--- config.mk ---
export PLATFORM = ihp-sg13g2
export DESIGN_NAME = shared_ram_port_arbiter_flat
export DESIGN_NICKNAME = d
export VERILOG_FILES = /design/src/rtl/shared_ram_port_arbiter_pkg.sv /design/src/rtl/shared_ram_port_arbiter_if.sv /design/src/rtl/shared_ram_port_arbiter_rr_arbiter.sv /design/src/rtl/shared_ram_port_arbiter.sv /design/src/flat_wrapper.sv
export SDC_FILE = /design/constraint.sdc
export NUM_CORES = 2
export LEC_CHECK = 0
export BUFFER_PORTS_ARGS = -buffer_cell sg13g2_buf_2
export CORE_MARGIN = 35
export CORE_UTILIZATION = 55
export DETAILED_ROUTE_END_ITERATION = 16
export PLACE_DENSITY = 0.71
export SETUP_SLACK_MARGIN = 0.4
export SYNTH_ARGS = -nofsm -noshare
export SYNTH_HDL_FRONTEND = slang
export SYNTH_HIERARCHICAL = 1
export SYNTH_SLANG_ARGS = --single-unit
--- constraint.sdc ---
create_clock -name clk -period 2.7 [get_ports clk]
set_input_delay 0.54 -clock clk [delete_from_list [all_inputs] [get_ports clk]]
set_output_delay 0.54 -clock clk [all_outputs]
set_load 0.005 [all_outputs]
--- src/rtl/shared_ram_port_arbiter_pkg.sv ---
// Shared definitions for the shared-RAM port arbiter: FSM state encoding
// and default bus widths.
package shared_ram_pkg;

    localparam int DEF_NUM_PORTS = 4;
    localparam int DEF_ADDR_W    = 8;
    localparam int DEF_DATA_W    = 8;

    typedef enum logic [1:0] {
        IDLE   = 2'd0,
        ACCESS = 2'd1,
        RESP   = 2'd2
    } state_t;

endpackage

--- src/rtl/shared_ram_port_arbiter_if.sv ---
// Bundle of per-port request lines and shared response lines between the
// peripheral initiators (master) and the shared-RAM responder (slave).
interface shared_ram_port_arbiter_if
    import shared_ram_pkg::*;
#(
    parameter int NUM_PORTS = DEF_NUM_PORTS,
    parameter int ADDR_W    = DEF_ADDR_W,
    parameter int DATA_W    = DEF_DATA_W
) ();

    localparam int IDX_W = $clog2(NUM_PORTS);

    logic [NUM_PORTS-1:0]        req;
    logic [NUM_PORTS-1:0]        we;
    logic [NUM_PORTS*ADDR_W-1:0] addr;
    logic [NUM_PORTS*DATA_W-1:0] wdata;
    logic [NUM_PORTS-1:0]        ack;
    logic [DATA_W-1:0]           rdata;
    logic [IDX_W-1:0]            grant_id;
    logic                        busy;

    modport master (
        output req, we, addr, wdata,
        input  ack, rdata, grant_id, busy
    );

    modport slave (
        input  req, we, addr, wdata,
        output ack, rdata, grant_id, busy
    );

endinterface

--- src/rtl/shared_ram_port_arbiter_rr_arbiter.sv ---
// Combinational round-robin arbiter: the search starts one past rr_ptr, so
// the port served last has the lowest priority on the next decision.
module rr_arbiter #(
    parameter int NUM_PORTS = 4,
    localparam int IDX_W = $clog2(NUM_PORTS)
) (
    input  logic [NUM_PORTS-1:0] req,
    input  logic [IDX_W-1:0]     rr_ptr,
    output logic [NUM_PORTS-1:0] grant,
    output logic [IDX_W-1:0]     winner,
    output logic                 any_req
);

    // Requests rotated so that bit 0 is the highest-priority port.
    logic [NUM_PORTS-1:0] rot_req;

    for (genvar gi = 0; gi < NUM_PORTS; gi++) begin : g_rot
        assign rot_req[gi] = req[IDX_W'((int'(rr_ptr) + 1 + gi) % NUM_PORTS)];
    end

    assign any_req = |req;

    // Priority-encode the rotated vector and map the offset back to a port.
    always_comb begin
        int   offset;
        logic found;
        offset = 0;
        found  = 1'b0;
        for (int k = 0; k < NUM_PORTS; k++) begin
            if (!found && rot_req[k]) begin
                offset = k;
                found  = 1'b1;
            end
        end
        winner = IDX_W'((int'(rr_ptr) + 1 + offset) % NUM_PORTS);
        grant  = '0;
        if (any_req) begin
            grant[winner] = 1'b1;
        end
    end

endmodule

--- src/rtl/shared_ram_port_arbiter.sv ---
// Responder for the peripheral-to-shared-RAM protocol: arbitrates the
// request ports round-robin, serializes accesses on one single-port RAM and
// returns a one-cycle ack (plus read data) to the served port.
module shared_ram_port_arbiter
    import shared_ram_pkg::*;
#(
    parameter int NUM_PORTS = DEF_NUM_PORTS,
    parameter int ADDR_W    = DEF_ADDR_W,
    parameter int DATA_W    = DEF_DATA_W
) (
    input  logic                     clk,
    input  logic                     rst,
    shared_ram_port_arbiter_if.slave bus
);

    localparam int IDX_W = $clog2(NUM_PORTS);
    localparam int DEPTH = 2 ** ADDR_W;

    state_t state_reg, state_next;

    logic [IDX_W-1:0]  rr_ptr_reg;
    logic [IDX_W-1:0]  grant_id_reg;
    logic              lat_we_reg;
    logic [ADDR_W-1:0] lat_addr_reg;
    logic [DATA_W-1:0] lat_wdata_reg;
    logic [DATA_W-1:0] rdata_reg;

    // Contents are deliberately never reset; they survive rst.
    logic [DATA_W-1:0] mem [DEPTH];

    logic [NUM_PORTS-1:0] arb_grant;
    logic [IDX_W-1:0]     arb_winner;
    logic                 arb_any;

    logic              sel_we;
    logic [ADDR_W-1:0] sel_addr;
    logic [DATA_W-1:0] sel_wdata;
    logic              mem_we;

    rr_arbiter #(.NUM_PORTS(NUM_PORTS)) u_arb (
        .req     (bus.req),
        .rr_ptr  (rr_ptr_reg),
        .grant   (arb_grant),
        .winner  (arb_winner),
        .any_req (arb_any)
    );

    // One-hot AND-OR mux of the winning port's request fields.
    always_comb begin
        sel_we    = 1'b0;
        sel_addr  = '0;
        sel_wdata = '0;
        for (int i = 0; i < NUM_PORTS; i++) begin
            if (arb_grant[i]) begin
                sel_we    = bus.we[i];
                sel_addr  = bus.addr[i*ADDR_W +: ADDR_W];
                sel_wdata = bus.wdata[i*DATA_W +: DATA_W];
            end
        end
    end

    // Next-state logic: IDLE waits for any request, then a fixed
    // ACCESS -> RESP -> IDLE sequence.
    always_comb begin
        state_next = state_reg;
        case (state_reg)
            IDLE:    if (arb_any) state_next = ACCESS;
            ACCESS:  state_next = RESP;
            RESP:    state_next = IDLE;
            default: state_next = IDLE;
        endcase
    end

    // State register; rst abandons any transaction in flight at once.
    always_ff @(posedge clk or posedge rst) begin
        if (rst) begin
            state_reg <= IDLE;
        end else begin
            state_reg <= state_next;
        end
    end

    // Latch the winner at grant, so later request changes are ignored.
    always_ff @(posedge clk or posedge rst) begin
        if (rst) begin
            grant_id_reg  <= '0;
            lat_we_reg    <= 1'b0;
            lat_addr_reg  <= '0;
            lat_wdata_reg <= '0;
        end else if (state_reg == IDLE && arb_any) begin
            grant_id_reg  <= arb_winner;
            lat_we_reg    <= sel_we;
            lat_addr_reg  <= sel_addr;
            lat_wdata_reg <= sel_wdata;
        end
    end

    // Rotation pointer moves to the served port once its ack is issued.
    always_ff @(posedge clk or posedge rst) begin
        if (rst) begin
            rr_ptr_reg <= IDX_W'(NUM_PORTS - 1);
        end else if (state_reg == RESP) begin
            rr_ptr_reg <= grant_id_reg;
        end
    end

    // The !rst term keeps a write from landing if rst rises on the edge.
    assign mem_we = (state_reg == ACCESS) && lat_we_reg && !rst;

    // RAM write port.
    always_ff @(posedge clk) begin
        if (mem_we) begin
            mem[lat_addr_reg] <= lat_wdata_reg;
        end
    end

    // Registered read; holds the last read value through writes and idle.
    always_ff @(posedge clk or posedge rst) begin
        if (rst) begin
            rdata_reg <= '0;
        end else if (state_reg == ACCESS && !lat_we_reg) begin
            rdata_reg <= mem[lat_addr_reg];
        end
    end

    for (genvar gi = 0; gi < NUM_PORTS; gi++) begin : g_ack
        assign bus.ack[gi] = (state_reg == RESP) && (grant_id_reg == IDX_W'(gi));
    end

    assign bus.rdata    = rdata_reg;
    assign bus.grant_id = grant_id_reg;
    assign bus.busy     = (state_reg != IDLE);

endmodule

--- src/flat_wrapper.sv ---
// flat-port wrapper written by rule: the top's interface ports become plain ports
module shared_ram_port_arbiter_flat import shared_ram_pkg::*;
#(
    parameter int NUM_PORTS = DEF_NUM_PORTS,
    parameter int ADDR_W    = DEF_ADDR_W,
    parameter int DATA_W    = DEF_DATA_W
)
  (clk, rst, bus_req, bus_we, bus_addr, bus_wdata, bus_ack, bus_rdata, bus_grant_id, bus_busy);
  shared_ram_port_arbiter_if #(.NUM_PORTS(NUM_PORTS), .ADDR_W(ADDR_W), .DATA_W(DATA_W)) bus_i ();
  input  logic clk;
  input  logic rst;
  input wire logic [$bits(bus_i.req)-1:0] bus_req;
  input wire logic [$bits(bus_i.we)-1:0] bus_we;
  input wire logic [$bits(bus_i.addr)-1:0] bus_addr;
  input wire logic [$bits(bus_i.wdata)-1:0] bus_wdata;
  output wire logic [$bits(bus_i.ack)-1:0] bus_ack;
  output wire logic [$bits(bus_i.rdata)-1:0] bus_rdata;
  output wire logic [$bits(bus_i.grant_id)-1:0] bus_grant_id;
  output wire logic [$bits(bus_i.busy)-1:0] bus_busy;
  assign bus_i.req = bus_req;
  assign bus_i.we = bus_we;
  assign bus_i.addr = bus_addr;
  assign bus_i.wdata = bus_wdata;
  assign bus_ack = bus_i.ack;
  assign bus_rdata = bus_i.rdata;
  assign bus_grant_id = bus_i.grant_id;
  assign bus_busy = bus_i.busy;
  shared_ram_port_arbiter #(.NUM_PORTS(NUM_PORTS), .ADDR_W(ADDR_W), .DATA_W(DATA_W)) u_core (.clk(clk), .rst(rst), .bus(bus_i));
endmodule
# == Yosys cells after proc, flatten, opt, wreduce, memory -nomap -nowiden ==
# Memory sizes are Yosys's and may differ from the RTL's. A register that Yosys moved wholly into a read port is not among the register bits.
# Cells that the tools add are included.
# word_totals
n_memories,1
in_bits,74
word_cells,82
ram_bits,2048
ff_bits,23
# memory_table
name,words,width,rd,rd_clocked_by_memory_dff,wr,line_no,rtl
u_core.mem,256,8,1,1,1,shared_ram_port_arbiter.sv:29,logic [DATA_W-1:0] mem [DEPTH];
# classes
order_cmp,6
add_sub_neg,5
n_eq_ne,6
muxes,37
reduce_logical,21
# op_table
cell,n
two-way mux 8 bit,8
two-way mux 1 bit,19
less-than comparator 2 x 4 -> 1 bit (second input constant),4
logical AND 1 bit,12
binary-select mux 1 bit (select 2 bit),4
equality test 2 bit (second input constant),3
two-way mux 2 bit,3
zero test 1 bit,5
adder 2 x 1 -> 2 bit (second input constant),2
adder 2 bit (second input constant),2
equality test 2 x 1 -> 1 bit (second input constant),2
zero test 2 bit,2
two-way mux 4 bit,1
one-hot mux 2 bit (2 select lines),1
OR reduction 4 bit,1
less-than comparator 2 x 3 -> 1 bit (second input constant),1
adder 2 bit,1
demux 1 bit (select 2 bit),1
greater-or-equal comparator 2 x 1 -> 1 bit (second input constant),1
!= test 2 x 1 -> 1 bit (second input constant),1
nonzero test 2 bit,1

# == Longest topological paths before layout ==
# logic_depth
word_depth,24
depth_mapped,13
depth_no_buf,10

# == Modules after synthesis ==
# The synthesis kept the hierarchy.
# by_module_without_submodules
mod,seq_area_each_um2,cells_each,area_each_um2,n_inst
shared_ram_port_arbiter,101847.7,6580,180437.5,1
rr_arbiter,0.0,36,352.0,1

# == Worst setup path before layout ==
# OpenSTA, ideal clock, no wires.
# synth_timing
kind,input-to-reg
startpoint,in rst
endpoint,mem u_core/mem[129][4] (netlist bit)
required_time_ns,2.582
slack_ns,0.397
arrival_time_ns,2.185
cell_stages,12
setup_time_ns,0.118
cell_sequence,inv_1 and3_2 buf_8 nor2b_2 and2_1 buf_8 and2_1 buf_8 buf_16 nand2_2 buf_8 mux2_1
# synth_via
elab_chain_cells,4
# synth_lines
element,line_no,rtl
from (decl),flat_wrapper.sv:11,input logic rst;
zero test 1 bit (no source line),--,
logical AND 1 bit,shared_ram_port_arbiter.sv:108,assign mem_we = (state_reg == ACCESS) && lat_we_reg && !rst;
two-way mux 1 bit,shared_ram_port_arbiter.sv:112,if (mem_we) begin
two-way mux 1 bit (not written as such),shared_ram_port_arbiter.sv:113,mem[lat_addr_reg] <= lat_wdata_reg;
to (decl),shared_ram_port_arbiter.sv:29,
# No other way between the ends.

==> qor.txt <==
Setup CP Type: flop to flop
proportion of netlist area held by the largest area contributor: 0.5633
DRC marker count from the first detailed-route iteration: 3837
Layout Area Growth over Synthesis: 17.41%
failing checks: fanout limit
setup TNS: 0 ns
final hold violation count: 0
Final Util: 0.6532
clock sink count: 2079
critical path capture point type: flop
tapcell count: 0
fmax: 431.5 MHz
Slew @ Worst Pin: 0.8516 ns
Ports: 89
worst min path class: flop to flop
DRT antenna net count: 0
Mapped Avg Cell Area: 27.33 µm²
die width: 643.3 µm
area of the core: 0.3250 mm²
dpl cells: 9056
post-route minimum period: 2.318 ns
Max Fanout on Critical Path: 8
Clock Latency Late Sink: 0.46 ns
CTS tree: done
Final Max Slew Viols: 0
R2R setup slack: 0.38 ns
Synth cell types: 39
final setup vio count: 0
LEAKAGE: 8624 nW
#FFs+latches synth: 2079
largest net degree at the start of global routing: 17
Num CTS Buffers: 341
IO Port Bufs: 88
Critical Path RT: 3.03 ns
Hold Buf Count CTS: 0
hpwl dp: 311.8 mm
vias in the first global route: 64.14k
max_cap viols: 0
share of layout cells above drive strength 1: 0.1076
Total Wirelength: 409.2 mm
grt total ovfl: 0
RSZ-0062 raised after global routing: yes
Synth area leader: dfrbpq_1
CTS Root Cell: buf_16
max-fanout violation count: 1
via count: 60.60k
max reg flops: 2048
row cnt: 150
die area: 0.4139 mm²
gpl congestion: 0.5936
Hold Path Stages: 2
initial antenna violation count: 3
Vias/cell: 6.431
Final Cycle Share: 0.8584
DRC: 0
Final Non-Filler Cells: 9423
1st-pass router iterations: 6
Worst Setup Start Kind: flop
Post-Syn Area: 0.1808 mm²
post-synthesis sequential area ratio: 0.5633
post-synthesis cell count: 6616
Most flops, register: u_core/mem
min-delay src: u_core/rr_ptr_reg[1]
final clock skew: 0.01685 ns
GRT Total Usage: 0.1228
Slew HR: 0.6604
status: finished with violations
starting density of the core: 0.5564
synth warn: 5
Max rail drop VDD: 10.51 mV
R2R depth: 13
Die Ht: 643.3 µm
clock-pin slew on the worst setup and hold paths: 0.03 ns
first-pass GRT wire length: 572.0 mm
top post-synthesis cells by area: dfrbpq_1, mux2_1, mux4_1
worst reg2reg path startpoint: u_core/lat_addr_reg[1]
PD cells: 434.0 mW/mm²
final net count: 9485
wire length per cell: 43.43 µm
r2r endpoint: u_core/bus.rdata[3]
hold path endpoint: u_core/rr_ptr_reg[1]
critical path data arrival time: 2.65 ns
Max Buffers Root-to-Sink: 4
H-tree Lvls: 6
-- critical path, stage by stage, from the launching register on --
cell and delay (ns):
dfrbpq_2 0.25, buf_16 0.13, buf_16 0.10, buf_4 0.15
buf_1 0.22, buf_1 0.21, nand2b_1 0.10, o21ai_1 0.06
a22oi_1 0.08, nand3_1 0.07, nand3_1 0.19, nor4_1 0.33
a21o_1 0.20, nand3b_1 0.09
-- metal layers --
| metal | global-route usage | up-vias | routed length, µm |
|---|---|---|---|
| Metal1 | - | 29920 | - |
| Metal2 | 0.2753 | 28860 | 197400 |
| Metal3 | 0.2120 | 1689 | 191600 |
| Metal4 | 0.007283 | 140 | 17570 |
| Metal5 | 0.001969 | - | 2617 |
-- area by class of cell --
class                           count  area (µm²)
Antenna cell                        1       5.443
Clock buffer                      353       16010
Clock inverter                      1       5.443
Fill cell                       13930      112700
Inverter                           26       150.6
Multi-Input combinational cell   3704       67950
Sequential cell                  2079      101900
Tie cell                         2048       14860
Timing Repair Buffer             1211       11420
-- what timing repair did --
action | 4_1_cts | 5_1_grt
endpoints found under the setup margin | 561 | 267
setup buffers | 8 | 4
cloned | 0 | 0
pin swaps | 4 | 16
gates resized for setup | 20 | 65
-- cell families after synthesis --
logic type	count (synthesis)	share of synthesized area
compound gates	361	0.02083
buf+inv	832	0.06127
flops	2079	0.5633
mux	2629	0.3201
other cells	1	0.00004014
simple gates	714	0.03436
-- where the power goes --
part / total [W] / switching (W) / internal [W]
clock: 0.0286 / 0.00961 / 0.0190
sequential: 0.0437 / 0.000643 / 0.0430
combinational: 0.0198 / 0.00997 / 0.00983
-- through the flow --
step | instance area (µm²) | setup slack, ns | hold WS [ns] | total power (W)
2_1_floorplan | 195700 | 0.6876 | 0.2551 | 0.05772
3_3_place_gp | 195800 | 0.05300 | 0.2775 | 0.06309
3_5_place_dp | 195800 | 0.03248 | 0.2790 | 0.06324
4_1_cts | 211900 | 0.4064 | 0.1494 | 0.09163
5_1_grt | 212300 | 0.3656 | 0.1831 | 0.09411
6_report | 212300 | 0.3824 | 0.2882 | 0.09213
-- placed cells by master (no fill, tap or decap), types with 4 or more instances in the layout --
cell type	n
mux2_1	2117
dfrbpq_1	2074
tiehi	2048
buf_1	686
mux4_1	510
buf_16	357
buf_2	349
nor2_1	152
nand2_1	151
a22oi_1	122
o21ai_1	113
buf_4	106
nand2b_1	79
nand2_2	77
a21oi_1	73
nand3_1	66
buf_8	66
a221oi_1	47
nor3_1	40
nor2b_1	37
nor2_2	34
inv_1	24
nand4_1	17
or2_1	14
and2_1	10
nor4_1	8
and3_1	7
a21o_1	5
and2_2	5
dfrbpq_2	5
nor2b_2	4
-- worst max-delay path by stage --
stage                                      start                   to  slack, ns  depth (start not counted)
after CTS                 u_core/lat_addr_reg[3]  u_core/bus.rdata[3]       0.41                         11
after global routing      u_core/lat_addr_reg[3]  u_core/bus.rdata[3]       0.37                         11
after global placement    u_core/lat_addr_reg[3]   u_core/mem[135][6]       0.05                          9
after detailed placement  u_core/lat_addr_reg[3]   u_core/mem[103][4]       0.03                          9
final                     u_core/lat_addr_reg[1]  u_core/bus.rdata[3]       0.38                         13
after floorplan                              rst   u_core/mem[129][4]       0.69                         12
-- synth_stat cells, drive strengths merged --
cell    instances
mux2         2119
dfrbpq       2079
buf           806
mux4          510
nand2         228
nor2          186
a22oi         122
o21ai         113
nand2b         80
a21oi          74
nand3          66
a221oi         47
nor2b          41
nor3           41
inv            26
nand4          17
and2           15
or2            15
nor4            9
and3            8
a21o            5
and4            3
nand3b          2
or4             2
or3             1
tiehi           1
Power figures use the tool's default switching activity.
